File: config.mk
export PLATFORM = ihp-sg13g2
export DESIGN_NAME = operand_regfile
export DESIGN_NICKNAME = d
export VERILOG_FILES = /design/src/rtl/operand_regfile.sv
export SDC_FILE = /design/constraint.sdc
export NUM_CORES = 1
export LEC_CHECK = 0
export ABC_CLOCK_PERIOD_IN_PS = 1900
export BUFFER_PORTS_ARGS = -buffer_cell sg13g2_buf_2
export CORE_MARGIN = 20
export CORE_UTILIZATION = 64
export CTS_CLUSTER_DIAMETER = 60
export CTS_CLUSTER_SIZE = 5
export DETAILED_ROUTE_END_ITERATION = 10
export PLACE_DENSITY = 0.95
export SETUP_SLACK_MARGIN = 0.5
export SLEW_MARGIN = 20
export SYNTH_ARGS = -nofsm -noshare
export SYNTH_HDL_FRONTEND = slang
export SYNTH_SLANG_ARGS = --single-unit
export TNS_END_PERCENT = 1
File: constraint.sdc
create_clock -name clk -period 1.9 [get_ports clk]
set_input_delay 0 -clock clk [delete_from_list [all_inputs] [get_ports clk]]
set_output_delay 0 -clock clk [all_outputs]
set_load 0.01 [all_outputs]
File: src/rtl/operand_regfile.sv
// Operand register file: one write port, two registered read ports, optional
// write-to-read forwarding and an optional hard-wired zero entry.
module operand_regfile #(
   parameter int DATA_W    = 8,
   parameter int DEPTH     = 8,
   parameter int ADDR_W    = $clog2(DEPTH),
   parameter int BYPASS    = 1,
   parameter int ZERO_REG0 = 0
) (
   input  logic              clk,
   input  logic              rst_n,
   input  logic              src1_en,
   input  logic [ADDR_W-1:0] src1_addr,
   output logic [DATA_W-1:0] src1_value,
   output logic              src1_valid,
   input  logic              src2_en,
   input  logic [ADDR_W-1:0] src2_addr,
   output logic [DATA_W-1:0] src2_value,
   output logic              src2_valid,
   input  logic              wr_en,
   input  logic [ADDR_W-1:0] wr_addr,
   input  logic [DATA_W-1:0] wr_data
);

   // One extra bit so that DEPTH itself fits when DEPTH is a power of two.
   localparam logic [ADDR_W:0] DEPTH_X = (ADDR_W + 1)'(DEPTH);

   logic [DATA_W-1:0] mem [DEPTH];
   logic              wr_legal;
   logic [DATA_W-1:0] rd1;
   logic [DATA_W-1:0] rd2;

   function automatic logic in_range(input logic [ADDR_W-1:0] a);
      return ({1'b0, a} < DEPTH_X);
   endfunction

   function automatic logic is_zero_reg(input logic [ADDR_W-1:0] a);
      return (ZERO_REG0 != 0) && (a == '0);
   endfunction

   // Priority: zero entry, out-of-range, forwarded write, stored contents.
   function automatic logic [DATA_W-1:0] resolve(input logic [ADDR_W-1:0] a);
      logic [DATA_W-1:0] r;
      r = '0;
      if (is_zero_reg(a)) begin
         r = '0;
      end else if (!in_range(a)) begin
         r = '0;
      end else if ((BYPASS != 0) && wr_en && (wr_addr == a)) begin
         r = wr_data;
      end else begin
         for (int i = 0; i < DEPTH; i++) begin
            if (a == ADDR_W'(i)) r = mem[i];
         end
      end
      return r;
   endfunction

   always_comb begin
      wr_legal = wr_en && in_range(wr_addr) && !is_zero_reg(wr_addr);
   end

   always_comb begin
      rd1 = resolve(src1_addr);
   end

   always_comb begin
      rd2 = resolve(src2_addr);
   end

   // Flop-based storage so that reset clears every entry.
   always_ff @(posedge clk or negedge rst_n) begin
      if (!rst_n) begin
         for (int i = 0; i < DEPTH; i++) mem[i] <= '0;
      end else if (wr_legal) begin
         for (int i = 0; i < DEPTH; i++) begin
            if (wr_addr == ADDR_W'(i)) mem[i] <= wr_data;
         end
      end
   end

   always_ff @(posedge clk or negedge rst_n) begin
      if (!rst_n) begin
         src1_value <= '0;
         src1_valid <= 1'b0;
      end else begin
         src1_valid <= src1_en;
         if (src1_en) src1_value <= rd1;
      end
   end

   always_ff @(posedge clk or negedge rst_n) begin
      if (!rst_n) begin
         src2_value <= '0;
         src2_valid <= 1'b0;
      end else begin
         src2_valid <= src2_en;
         if (src2_en) src2_value <= rd2;
      end
   end

endmodule

==> qor.txt, run 1 <==
Metal3 wire length - 6260 um
wire length on Metal2 - 7800 um
Filler cells - 474
initial standard-cell utilization of the core - 66.5%
area added between synthesis and finish - 9.07%
number of global-route vias before repair - 3351
required time of the worst setup path - 2120 ps
Remaining DRCs - 0
Die Height - 154 um
iteration count of the initial detailed-routing pass - 4
pin count of the biggest net entering global routing - 17
routed via count - 3301
setup TNS after final layout - 0 ps
Most used DFF post-synth - dfrbpq_1
start-to-end type of the worst setup path - flop to flop
average cell area after synthesis - 22.6 um^2
detailed placement HPWL - 11500 um
Nets - 466
number of CTS-inserted buffers - 17
final-report setup violation count - 0
most frequent standard cell in the layout excluding fill and tap cells - mux2_1
leakage power - 0.291 uW
maximum level of the CTS H-tree - 4
CTS hold repair buffers - 11
count of standard-cell rows - 29
yosys synthesis warning count - 1
Total Die Area - 0.0236 mm^2
worst voltage drop across the vdd grid - 0.0121 V
Total Routing Usage GR - 8.96%
capturing element type of the critical path - flop
antenna cell count - 0
wire length per cell - 33.5 um
worst slack on hold paths - 39.6 ps
I/O pin cnt - 40
total non-filler cell area in the finished layout - 0.00901 mm^2
deepest clock path buffer count - 2
setup fix buffers added after clock tree synthesis - 0
number of nets still failing antenna checks after routing - 0
Hold Violations, Final - 0
RSZ-0062 raised after global routing - false
Syn Inst Count - 365
number of antenna violations at the first check in global routing - 0
die span in x - 154 um
number of distinct library cells after synthesis - 28
slew at the pin closest to its max-slew limit - 472 ps
flip-flop and latch area - 0.00402 mm^2
final weighted congestion in routability-driven placement - 0.487
post-synthesis sequential element count - 82
signal arrival time at the worst endpoint - 1140 ps
outcome - finished with violations
clock skew after layout - 4.01 ps
max-slew headroom at the worst pin - 81.2%
Well-Tap Cells - 0
Detailed Route Iter0 Violations - 305
clock sinks - 82
cell area after synthesis - 0.00826 mm^2
Max Cap Viol - 0
post-synthesis sequential area ratio - 48.7%
leading cell types by total area after synthesis - dfrbpq_1 (49%), mux2_1 (19%), mux4_1 (9.2%)
Worst Path Max Fanout - 3
Net Count, Synth - 387
area of the multi-input gates - 0.00361 mm^2
dpl cell area - 0.00836 mm^2
TritonCTS clock tree - built
remaining global-route overflow - 0
Tmin final - 920 ps
post-CTS clock slew at the launch and capture registers of the worst setup and hold paths - 40 ps
cell type with the highest aggregate area in the netlist - dfrbpq_1
CTS Root Cell - buf_4
clock network latency to the later pin of the worst-skew pair - 340 ps
total length of routed wires - 15300 um
wire length of the first global-routing pass - 23400 um
portion of the clock cycle consumed by the worst path in the final layout - 48.4%
number of buffer cells added on primary ports - 39
Worst setup SP type - flop
number of max-slew violations in the final report - 0
share of post-route cells with drive strength above 1 - 12.7%
placeable core region - 0.0124 mm^2
post-detailed-route via-to-cell ratio - 7.24
areal power density over the cells - 538 mW/mm^2
Hold Crit Class - input port to flop
highest-count cells in the layout ignoring fill and taps - mux2_1 (85), dfrbpq_1 (82), buf_1 (51)
fraction of post-synthesis cell area in the top cell type by area - 48.7%
violations in the final reports - max-fanout violations
Routed Metal4 length - 1200 um
PostCTS Resize Cnt - 0
max-fanout violation count - 1
Highest Clock Rate - 1090 MHz
## report_power, final
part | internal [uW] | total [uW] | switching [uW]
combinational | 444 | 728 | 284
clock | 658 | 1120 | 461
sequential | 2800 | 3000 | 199
total | 3900 | 4840 | 944
## path summary, 6_finish.rpt
kind	slack, ps	endpoint	depth (start not counted)	start
min reg2reg	300	src1_value[7]	2	src1_value[7]
max reg2reg	980	src2_value[7]	5	mem[55]
max	980	src2_value[7]	5	mem[55]
min in group asynchronous	280	mem[13]	2	rst_n
min	40	src1_value[7]	4	wr_en
max in group asynchronous	1010	mem[14]	5	rst_n
## critical path, stage by stage (launching register included)
cell	delay, ps
dfrbpq_1	200
mux2_1	120
a21o_1	120
a221oi_1	150
a21oi_1	100
mux2_1	120
## state kept, by name (all words and copies together) (netlist names)
register,cells
src2_valid,1
src2_value,8
mem,64
src1_valid,1
src1_value,8
## synth_stat cells, types with 6 or more instances
| cell | number |
|---|---|
| a21oi_1 | 12 |
| a22oi_1 | 9 |
| buf_1 | 12 |
| buf_2 | 11 |
| buf_4 | 6 |
| buf_8 | 9 |
| dfrbpq_1 | 82 |
| mux2_1 | 85 |
| mux4_1 | 20 |
| nand2b_1 | 27 |
| nor2_1 | 18 |
| nor2b_1 | 7 |
| o21ai_1 | 27 |
| xnor2_1 | 6 |
## area by class of cell
| type | count | share of cell area [%] |
|---|---|---|
| clock buffers | 17 | 4.35 |
| inverters | 1 | 0.0604 |
| repair buffers | 101 | 10.0 |
| multi-input cells | 241 | 40.1 |
| clock inverters | 14 | 0.846 |
| flip-flops and latches | 82 | 44.6 |
## metal layers
layer,global-route usage (%),vias up,share of wire [%]
Metal1,-,1576,-
Metal2,23.5,1553,51
Metal3,13.2,168,41
Metal4,0.350,4,7.9
Metal5,0,-,0.085
## stage by stage
stage / worst slack (ps) / total power, uW / std cells / utilization, %
3_5_place_dp: 658 / 3710 / 414 / 67.3
5_1_grt: 916 / 5000 / 456 / 72.5
4_1_cts: 975 / 4850 / 456 / 72.5
2_1_floorplan: 1060 / 3480 / 365 / -
6_report: 980 / 4840 / 456 / 72.5
3_3_place_gp: 687 / 3670 / 414 / 67.3
## kinds of logic after synthesis
kind of cell	Yosys count	synth area share (%)
mux	105	27.9
flops	82	48.7
simple gates	75	8.13
compound gates	55	6.65
buf+inv	42	7.60
xor+xnor	6	1.05
Note: power is estimated with default switching activity, not from simulation.
==> run 2, diff against run 1 <==
ABC_CLOCK_PERIOD_IN_PS = 800   (was 1900)
CORE_UTILIZATION = 54   (was 64)
PLACE_DENSITY = 0.9   (was 0.95)
clock period = 0.8 ns   (was 1.9 ns; I/O delays follow)
==> run 2 against run 1 <==
The run ends with negative hold slack, max-fanout violations, negative setup slack unresolved. Clock power up 140%. Critical path depth unchanged. Routed wire length increased by 19%. Clock-buffer cell count stayed put. Largest cell class unchanged. Critical endpoint unchanged. Register-to-register slack got worse by 1100 ps. First-iteration DRC count down 25%. Worst setup slack got worse by 1100 ps. Clock skew about the same. Sequential share of layout area is 4.7 points lower. Power grew to 2.5 times the previous value. Global-route usage rose by 0.51 points.
==> qor.txt, run 2 (synthesis results as in run 1) <==
final weighted congestion in routability-driven placement - 0.484 (was 0.487)
flip-flop and latch area - 0.00411 mm^2 (was 0.00402 mm^2)
die span in x - 164 um (was 154 um)
areal power density over the cells - 1200 mW/mm^2 (was 538 mW/mm^2)
clock sinks - 82 (unchanged)
number of global-route vias before repair - 3597 (was 3351)
remaining global-route overflow - 0 (unchanged)
capturing element type of the critical path - flop (unchanged)
setup TNS after final layout - -673 ps (was 0 ps)
Routed Metal4 length - 1310 um (was 1200 um)
Worst Path Max Fanout - 2 (was 3)
pin count of the biggest net entering global routing - 17 (unchanged)
slowest stage delay, CP - 190 ps (was 200 ps)
RSZ-0062 raised after global routing - true (was false)
startpoint of the worst register-to-register path - mem[39] (was mem[55])
max-slew headroom at the worst pin - 90.2% (was 81.2%)
number of CTS-inserted buffers - 17 (unchanged)
clock network latency to the later pin of the worst-skew pair - 340 ps (about the same)
slew at the pin closest to its max-slew limit - 245 ps (was 472 ps)
start-to-end type of the worst setup path - flop to flop (unchanged)
portion of the clock cycle consumed by the worst path in the final layout - 119% (was 48.4%)
most frequent standard cell in the layout excluding fill and tap cells - mux2_1 (unchanged)
Hold Startpoint - src2_en (was wr_en)
I/O pin cnt - 40 (unchanged)
non-filler instance count after layout - 518 (was 456)
worst slack on hold paths - -193 ps (was 39.6 ps)
antenna cell count - 0 (unchanged)
area added between synthesis and finish - 24.5% (was 9.07%)
outcome - finished with violations (unchanged)
Metal3 wire length - 7090 um (was 6260 um)
final-report setup violation count - 12 (was 0)
violations in the final reports - negative hold slack, max-fanout violations, negative setup slack (was max-fanout violations)
Worst setup SP type - flop (unchanged)
origin of the worst setup path - mem[39] (was mem[55])
Detailed Route Iter0 Violations - 230 (was 305)
Hold Violations, Final - 22 (was 0)
CP delay by family, top - compound AO/OA/AOI/OAI gates (unchanged)
number of max-slew violations in the final report - 0 (unchanged)
post-CTS clock slew at the launch and capture registers of the worst setup and hold paths - 40 ps (about the same)
worst voltage drop across the vdd grid - 0.0181 V (was 0.0121 V)
number of nets still failing antenna checks after routing - 0 (unchanged)
required time of the worst setup path - 1020 ps (was 2120 ps)
routed via count - 3597 (was 3301)
highest-count cells in the layout ignoring fill and taps - mux2_1 (85), buf_1 (64), buf_2 (54) (was mux2_1 (85), dfrbpq_1 (82), buf_1 (51))
Total Die Area - 0.0268 mm^2 (was 0.0236 mm^2)
iteration count of the initial detailed-routing pass - 4 (unchanged)
number of buffer cells added on primary ports - 39 (unchanged)
Highest Clock Rate - 1050 MHz (was 1090 MHz)
Total Routing Usage GR - 9.46% (was 8.96%)
CP most frequent cell - mux2_1 (unchanged)
maximum level of the CTS H-tree - 4 (unchanged)
count of standard-cell rows - 32 (was 29)
signal arrival time at the worst endpoint - 1170 ps (was 1140 ps)
Inst Count DP - 485 (was 414)
leakage power - 0.394 uW (was 0.291 uW)
Filler cells - 614 (was 474)
clock skew after layout - 3.63 ps (was 4.01 ps)
detailed placement HPWL - 13100 um (was 11500 um)
biggest registers after layout - mem (64), src1_value (8), src2_value (8) (unchanged)
number of flip-flops under the largest register name - 64 (unchanged)
max-fanout violation count - 1 (unchanged)
deepest clock path buffer count - 2 (unchanged)
initial standard-cell utilization of the core - 55.3% (was 66.5%)
Nets - 528 (was 466)
worst setup margin - -155 ps (was 980 ps)
Tmin final - 955 ps (was 920 ps)
Remaining DRCs - 0 (unchanged)
Hold Crit Class - input port to flop (unchanged)
area of the multi-input gates - 0.00370 mm^2 (was 0.00361 mm^2)
Well-Tap Cells - 0 (unchanged)
Max Cap Viol - 0 (unchanged)
number of antenna violations at the first check in global routing - 0 (unchanged)
wire length on Metal2 - 9710 um (was 7800 um)
TritonCTS clock tree - built (unchanged)
Die Height - 164 um (was 154 um)
largest register by flop count - mem (unchanged)
CTS Root Cell - buf_4 (unchanged)
worst path cell trace - mux2_1, a21o_1, a221oi_1, a21oi_1, mux2_1 (unchanged)
wire length of the first global-routing pass - 27800 um (was 23400 um)
wire length per cell - 35.0 um (was 33.5 um)
sum of buffers and inverters on the critical path - 0 (unchanged)
total length of routed wires - 18100 um (was 15300 um)
share of post-route cells with drive strength above 1 - 35.9% (was 12.7%)
post-detailed-route via-to-cell ratio - 6.94 (was 7.24)
placeable core region - 0.0149 mm^2 (was 0.0124 mm^2)
setup fix buffers added after clock tree synthesis - 0 (unchanged)
slowest stage cell on the critical path - dfrbpq_1 (unchanged)
==> run 2: changes by cell type in the layout (fill, tap and decap cells not counted), moves of 13 or more <==
cell,previous run,this run
buf_8,16,52
dfrbpq_1,82,32
dfrbpq_2,0,50
buf_2,39,54
buf_1,51,64
==> run 2: area by class of cell <==
class,count,area share (%)
clock buffers,17,3.81
inverters,1,0.0529
clock inverters,14,0.741
repair buffers,163,19.4
flip-flops and latches,82,39.9
multi-input cells,241,36.0
==> run 2: layer usage <==
metal   GRT usage [%]  up-vias  share of wire, %
Metal1              -     1703                 -
Metal2           25.8     1720                54
Metal3           13.1      172                39
Metal4          0.551        2               7.2
Metal5              0        -              0.21
==> run 2: path summary, 6_finish.rpt <==
check	slack (ps)	cells past startpoint	end
worst max register to register	-160	5	src2_value[7]
max in group asynchronous	470	2	mem[37]
worst max-delay path	-160	5	src2_value[7]
worst min-delay path	-190	1	src2_valid
worst min register to register	300	2	src1_value[6]
min in group asynchronous	10	2	mem[42]
==> run 2: through the flow <==
stage	setup WS (ps)	utilization (%)	cell area (um^2)	power [uW]	hold WS, ps
after floorplan	-20.8	-	8260	8270	32.2
after global placement	-119	62.5	9330	9020	104
after detailed placement	-183	62.5	9330	9170	105
after CTS	-146	67.7	10100	12100	-200
after global routing	-205	68.9	10300	12700	-207
final	-155	68.9	10300	12300	-193
==> run 2: what timing repair did <==
action / CTS / global route
endpoints found under the setup margin: 98 / 98
hold endpoints to repair: 24 / 23
resized for setup: 76 / 33
hold buffers: 1 / 1
pin swaps: 20 / 4
==> run 2: report_power, final <==
group / total, uW / internal [uW] / switching, uW
sequential: 7210 / 6770 / 444
combinational: 2380 / 1480 / 902
clock: 2710 / 1560 / 1150
==> run 3, diff against run 2 <==
REMOVE_ABC_BUFFERS = 1   (was default)
==> run 3 against run 2 <==
Largest cell class unchanged. Clock power about the same. Via count decreased by 1.8%. Register-to-register slack improved by 70 ps. Clock skew decreased by 0.74 ps. Critical path depth unchanged. Largest power group unchanged. Worst setup slack improved by 71 ps. The run still ends with negative hold slack, max-fanout violations, negative setup slack unresolved.
==> qor.txt, run 3 (synthesis results as in run 1) <==
most used routing layer in global routing - Metal2 (unchanged)
worst slack on hold paths - -160 ps (was -193 ps)
Worst setup SP type - flop (unchanged)
areal power density over the cells - 1200 mW/mm^2 (about the same)
deepest clock path buffer count - 2 (unchanged)
R2R Setup Slk - -80 ps (was -160 ps)
Worst Path Max Fanout - 3 (was 2)
Highest Clock Rate - 1130 MHz (was 1050 MHz)
portion of the clock cycle consumed by the worst path in the final layout - 111% (was 119%)
number of nets still failing antenna checks after routing - 0 (unchanged)
TritonCTS clock tree - built (unchanged)
Filler cells - 618 (was 614)
clock network latency to the later pin of the worst-skew pair - 330 ps (was 340 ps)
Hold Violations, Final - 28 (was 22)
total non-filler cell area in the finished layout - 0.0101 mm^2 (was 0.0103 mm^2)
most frequent standard cell in the layout excluding fill and tap cells - mux2_1 (unchanged)
RSZ-0062 raised after global routing - true (unchanged)
required time of the worst setup path - 1020 ps (about the same)
origin of the worst setup path - mem[12] (was mem[39])
leakage power - 0.400 uW (was 0.394 uW)
clock skew after layout - 2.89 ps (was 3.63 ps)
number of global-route vias before repair - 3549 (was 3597)
max-fanout violation count - 1 (unchanged)
setup TNS after final layout - -634 ps (was -673 ps)
slew at the pin closest to its max-slew limit - 222 ps (was 245 ps)
Tmin final - 885 ps (was 955 ps)
sum of buffers and inverters on the critical path - 0 (unchanged)
outcome - finished with violations (unchanged)
antenna cell count - 0 (unchanged)
Critical Path Stages - 5 (unchanged)
placeable core region - 0.0149 mm^2 (unchanged)
Well-Tap Cells - 0 (unchanged)
worst path cell trace - mux4_1, nand2b_1, o21ai_1, a21oi_1, mux2_1 (was mux2_1, a21o_1, a221oi_1, a21oi_1, mux2_1)
biggest registers after layout - mem (64), src1_value (8), src2_value (8) (unchanged)
largest register by flop count - mem (unchanged)
maximum level of the CTS H-tree - 4 (unchanged)
worst setup margin - -84.7 ps (was -155 ps)
startpoint of the worst register-to-register path - mem[12] (was mem[39])
Hold Crit Class - input port to flop (unchanged)
CTS hold repair buffers - 1 (unchanged)
routed via count - 3532 (was 3597)
slowest stage cell on the critical path - mux4_1 (was dfrbpq_1)
slowest stage delay, CP - 210 ps (was 190 ps)
start-to-end type of the worst setup path - flop to flop (unchanged)
Total Routing Usage GR - 9.25% (was 9.46%)
Nets - 523 (was 528)
count of standard-cell rows - 32 (unchanged)
Remaining DRCs - 0 (unchanged)
highest-count cells in the layout ignoring fill and taps - mux2_1 (85), buf_2 (56), buf_1 (56) (was mux2_1 (85), buf_1 (64), buf_2 (54))
CTS Root Cell - buf_4 (unchanged)
I/O pin cnt - 40 (unchanged)
Crit Reg-Reg Endpoint - src2_value[4] (was src2_value[7])
capturing element type of the critical path - flop (unchanged)
worst voltage drop across the vdd grid - 0.0181 V (about the same)
end of the critical path - src2_value[4] (was src2_value[7])
post-CTS clock slew at the launch and capture registers of the worst setup and hold paths - 40 ps (about the same)
pin count of the biggest net entering global routing - 17 (unchanged)
Detailed Route Iter0 Violations - 224 (was 230)
share of post-route cells with drive strength above 1 - 37.2% (was 35.9%)
detailed placement HPWL - 13000 um (was 13100 um)
remaining global-route overflow - 0 (unchanged)
die span in x - 164 um (unchanged)
number of antenna violations at the first check in global routing - 0 (unchanged)
number of max-slew violations in the final report - 0 (unchanged)
final-report setup violation count - 13 (was 12)
clock sinks - 82 (unchanged)
GR Metal3 Demand/Resource - 12.9% (was 13.1%)
Total Die Area - 0.0268 mm^2 (unchanged)
CP delay by family, top - multiplexers (was compound AO/OA/AOI/OAI gates)
violations in the final reports - negative hold slack, max-fanout violations, negative setup slack (unchanged)
Metal2 layer usage reported by global route - 25.3% (was 25.8%)
number of flip-flops under the largest register name - 64 (unchanged)
wire length per cell - 35.5 um (was 35.0 um)
number of buffer cells added on primary ports - 39 (unchanged)
r2r worst-path depth - 5 (unchanged)
area of the multi-input gates - 0.00369 mm^2 (was 0.00370 mm^2)
number of CTS-inserted buffers - 17 (unchanged)
post-detailed-route via-to-cell ratio - 6.88 (was 6.94)
Die Height - 164 um (unchanged)
final weighted congestion in routability-driven placement - 0.486 (was 0.484)
Metal4 track demand over resource in global routing - 0.361% (was 0.551%)
Max Cap Viol - 0 (unchanged)
dpl cell area - 0.00926 mm^2 (was 0.00933 mm^2)
iteration count of the initial detailed-routing pass - 4 (unchanged)
total length of routed wires - 18200 um (was 18100 um)
initial standard-cell utilization of the core - 55.3% (unchanged)
wire length of the first global-routing pass - 26800 um (was 27800 um)
max-slew headroom at the worst pin - 91.1% (was 90.2%)
flip-flop and latch area - 0.00412 mm^2 (was 0.00411 mm^2)
signal arrival time at the worst endpoint - 1100 ps (was 1170 ps)
area added between synthesis and finish - 22.9% (was 24.5%)
==> run 3: cell type report <==
class                           count  area share, %
Sequential cell                    82           40.6
Multi-Input combinational cell    241           36.3
Timing Repair Buffer              158           18.5
Clock inverter                     14          0.751
Inverter                            1         0.0536
Clock buffer                       17           3.86
==> run 3: report_power, final <==
part | internal [uW] | switching, uW | total, uW
combinational | 1420 | 856 | 2270
sequential | 6780 | 462 | 7250
clock | 1560 | 1120 | 2680
total | 9760 | 2440 | 12200
==> run 3: per-stage QoR <==
| step | setup slack, ps | instances | util [%] | hold WS (ps) | power, uW |
|---|---|---|---|---|---|
| floorplan | -172 | 324 | - | 32.2 | 8080 |
| global placement | -125 | 478 | 62.1 | 104 | 8990 |
| detailed placement | -196 | 478 | 62.1 | 108 | 9120 |
| CTS | -78.4 | 511 | 66.9 | -175 | 12000 |
| global route | -125 | 513 | 68.0 | -189 | 12600 |
| finish | -84.7 | 513 | 68.0 | -160 | 12200 |
==> run 3: how the worst min path moves through the flow <==
stage / cells after the start / slack, ps / end / startpoint
final: 1 / -160 / src2_valid / src2_en
after floorplan: 0 / 30 / src1_valid / src1_en
after CTS: 1 / -180 / src2_valid / src2_en
after global placement: 1 / 100 / src1_valid / src1_en
after detailed placement: 1 / 110 / src1_valid / src1_en
after global routing: 1 / -190 / src2_valid / src2_en
==> run 3: routing by layer <==
layer	wire, um	up-vias
Metal1	-	1695
Metal3	7260	155
Metal2	9650	1680
Metal5	17	-
Metal4	1290	2
==> run 3: repair_timing <==
action                                  CTS  global route
setup buffers                             1             2
pin swaps                                18             7
endpoints found under the setup margin   98            98
endpoints found under the hold margin    30            29
resized for setup                        61            37
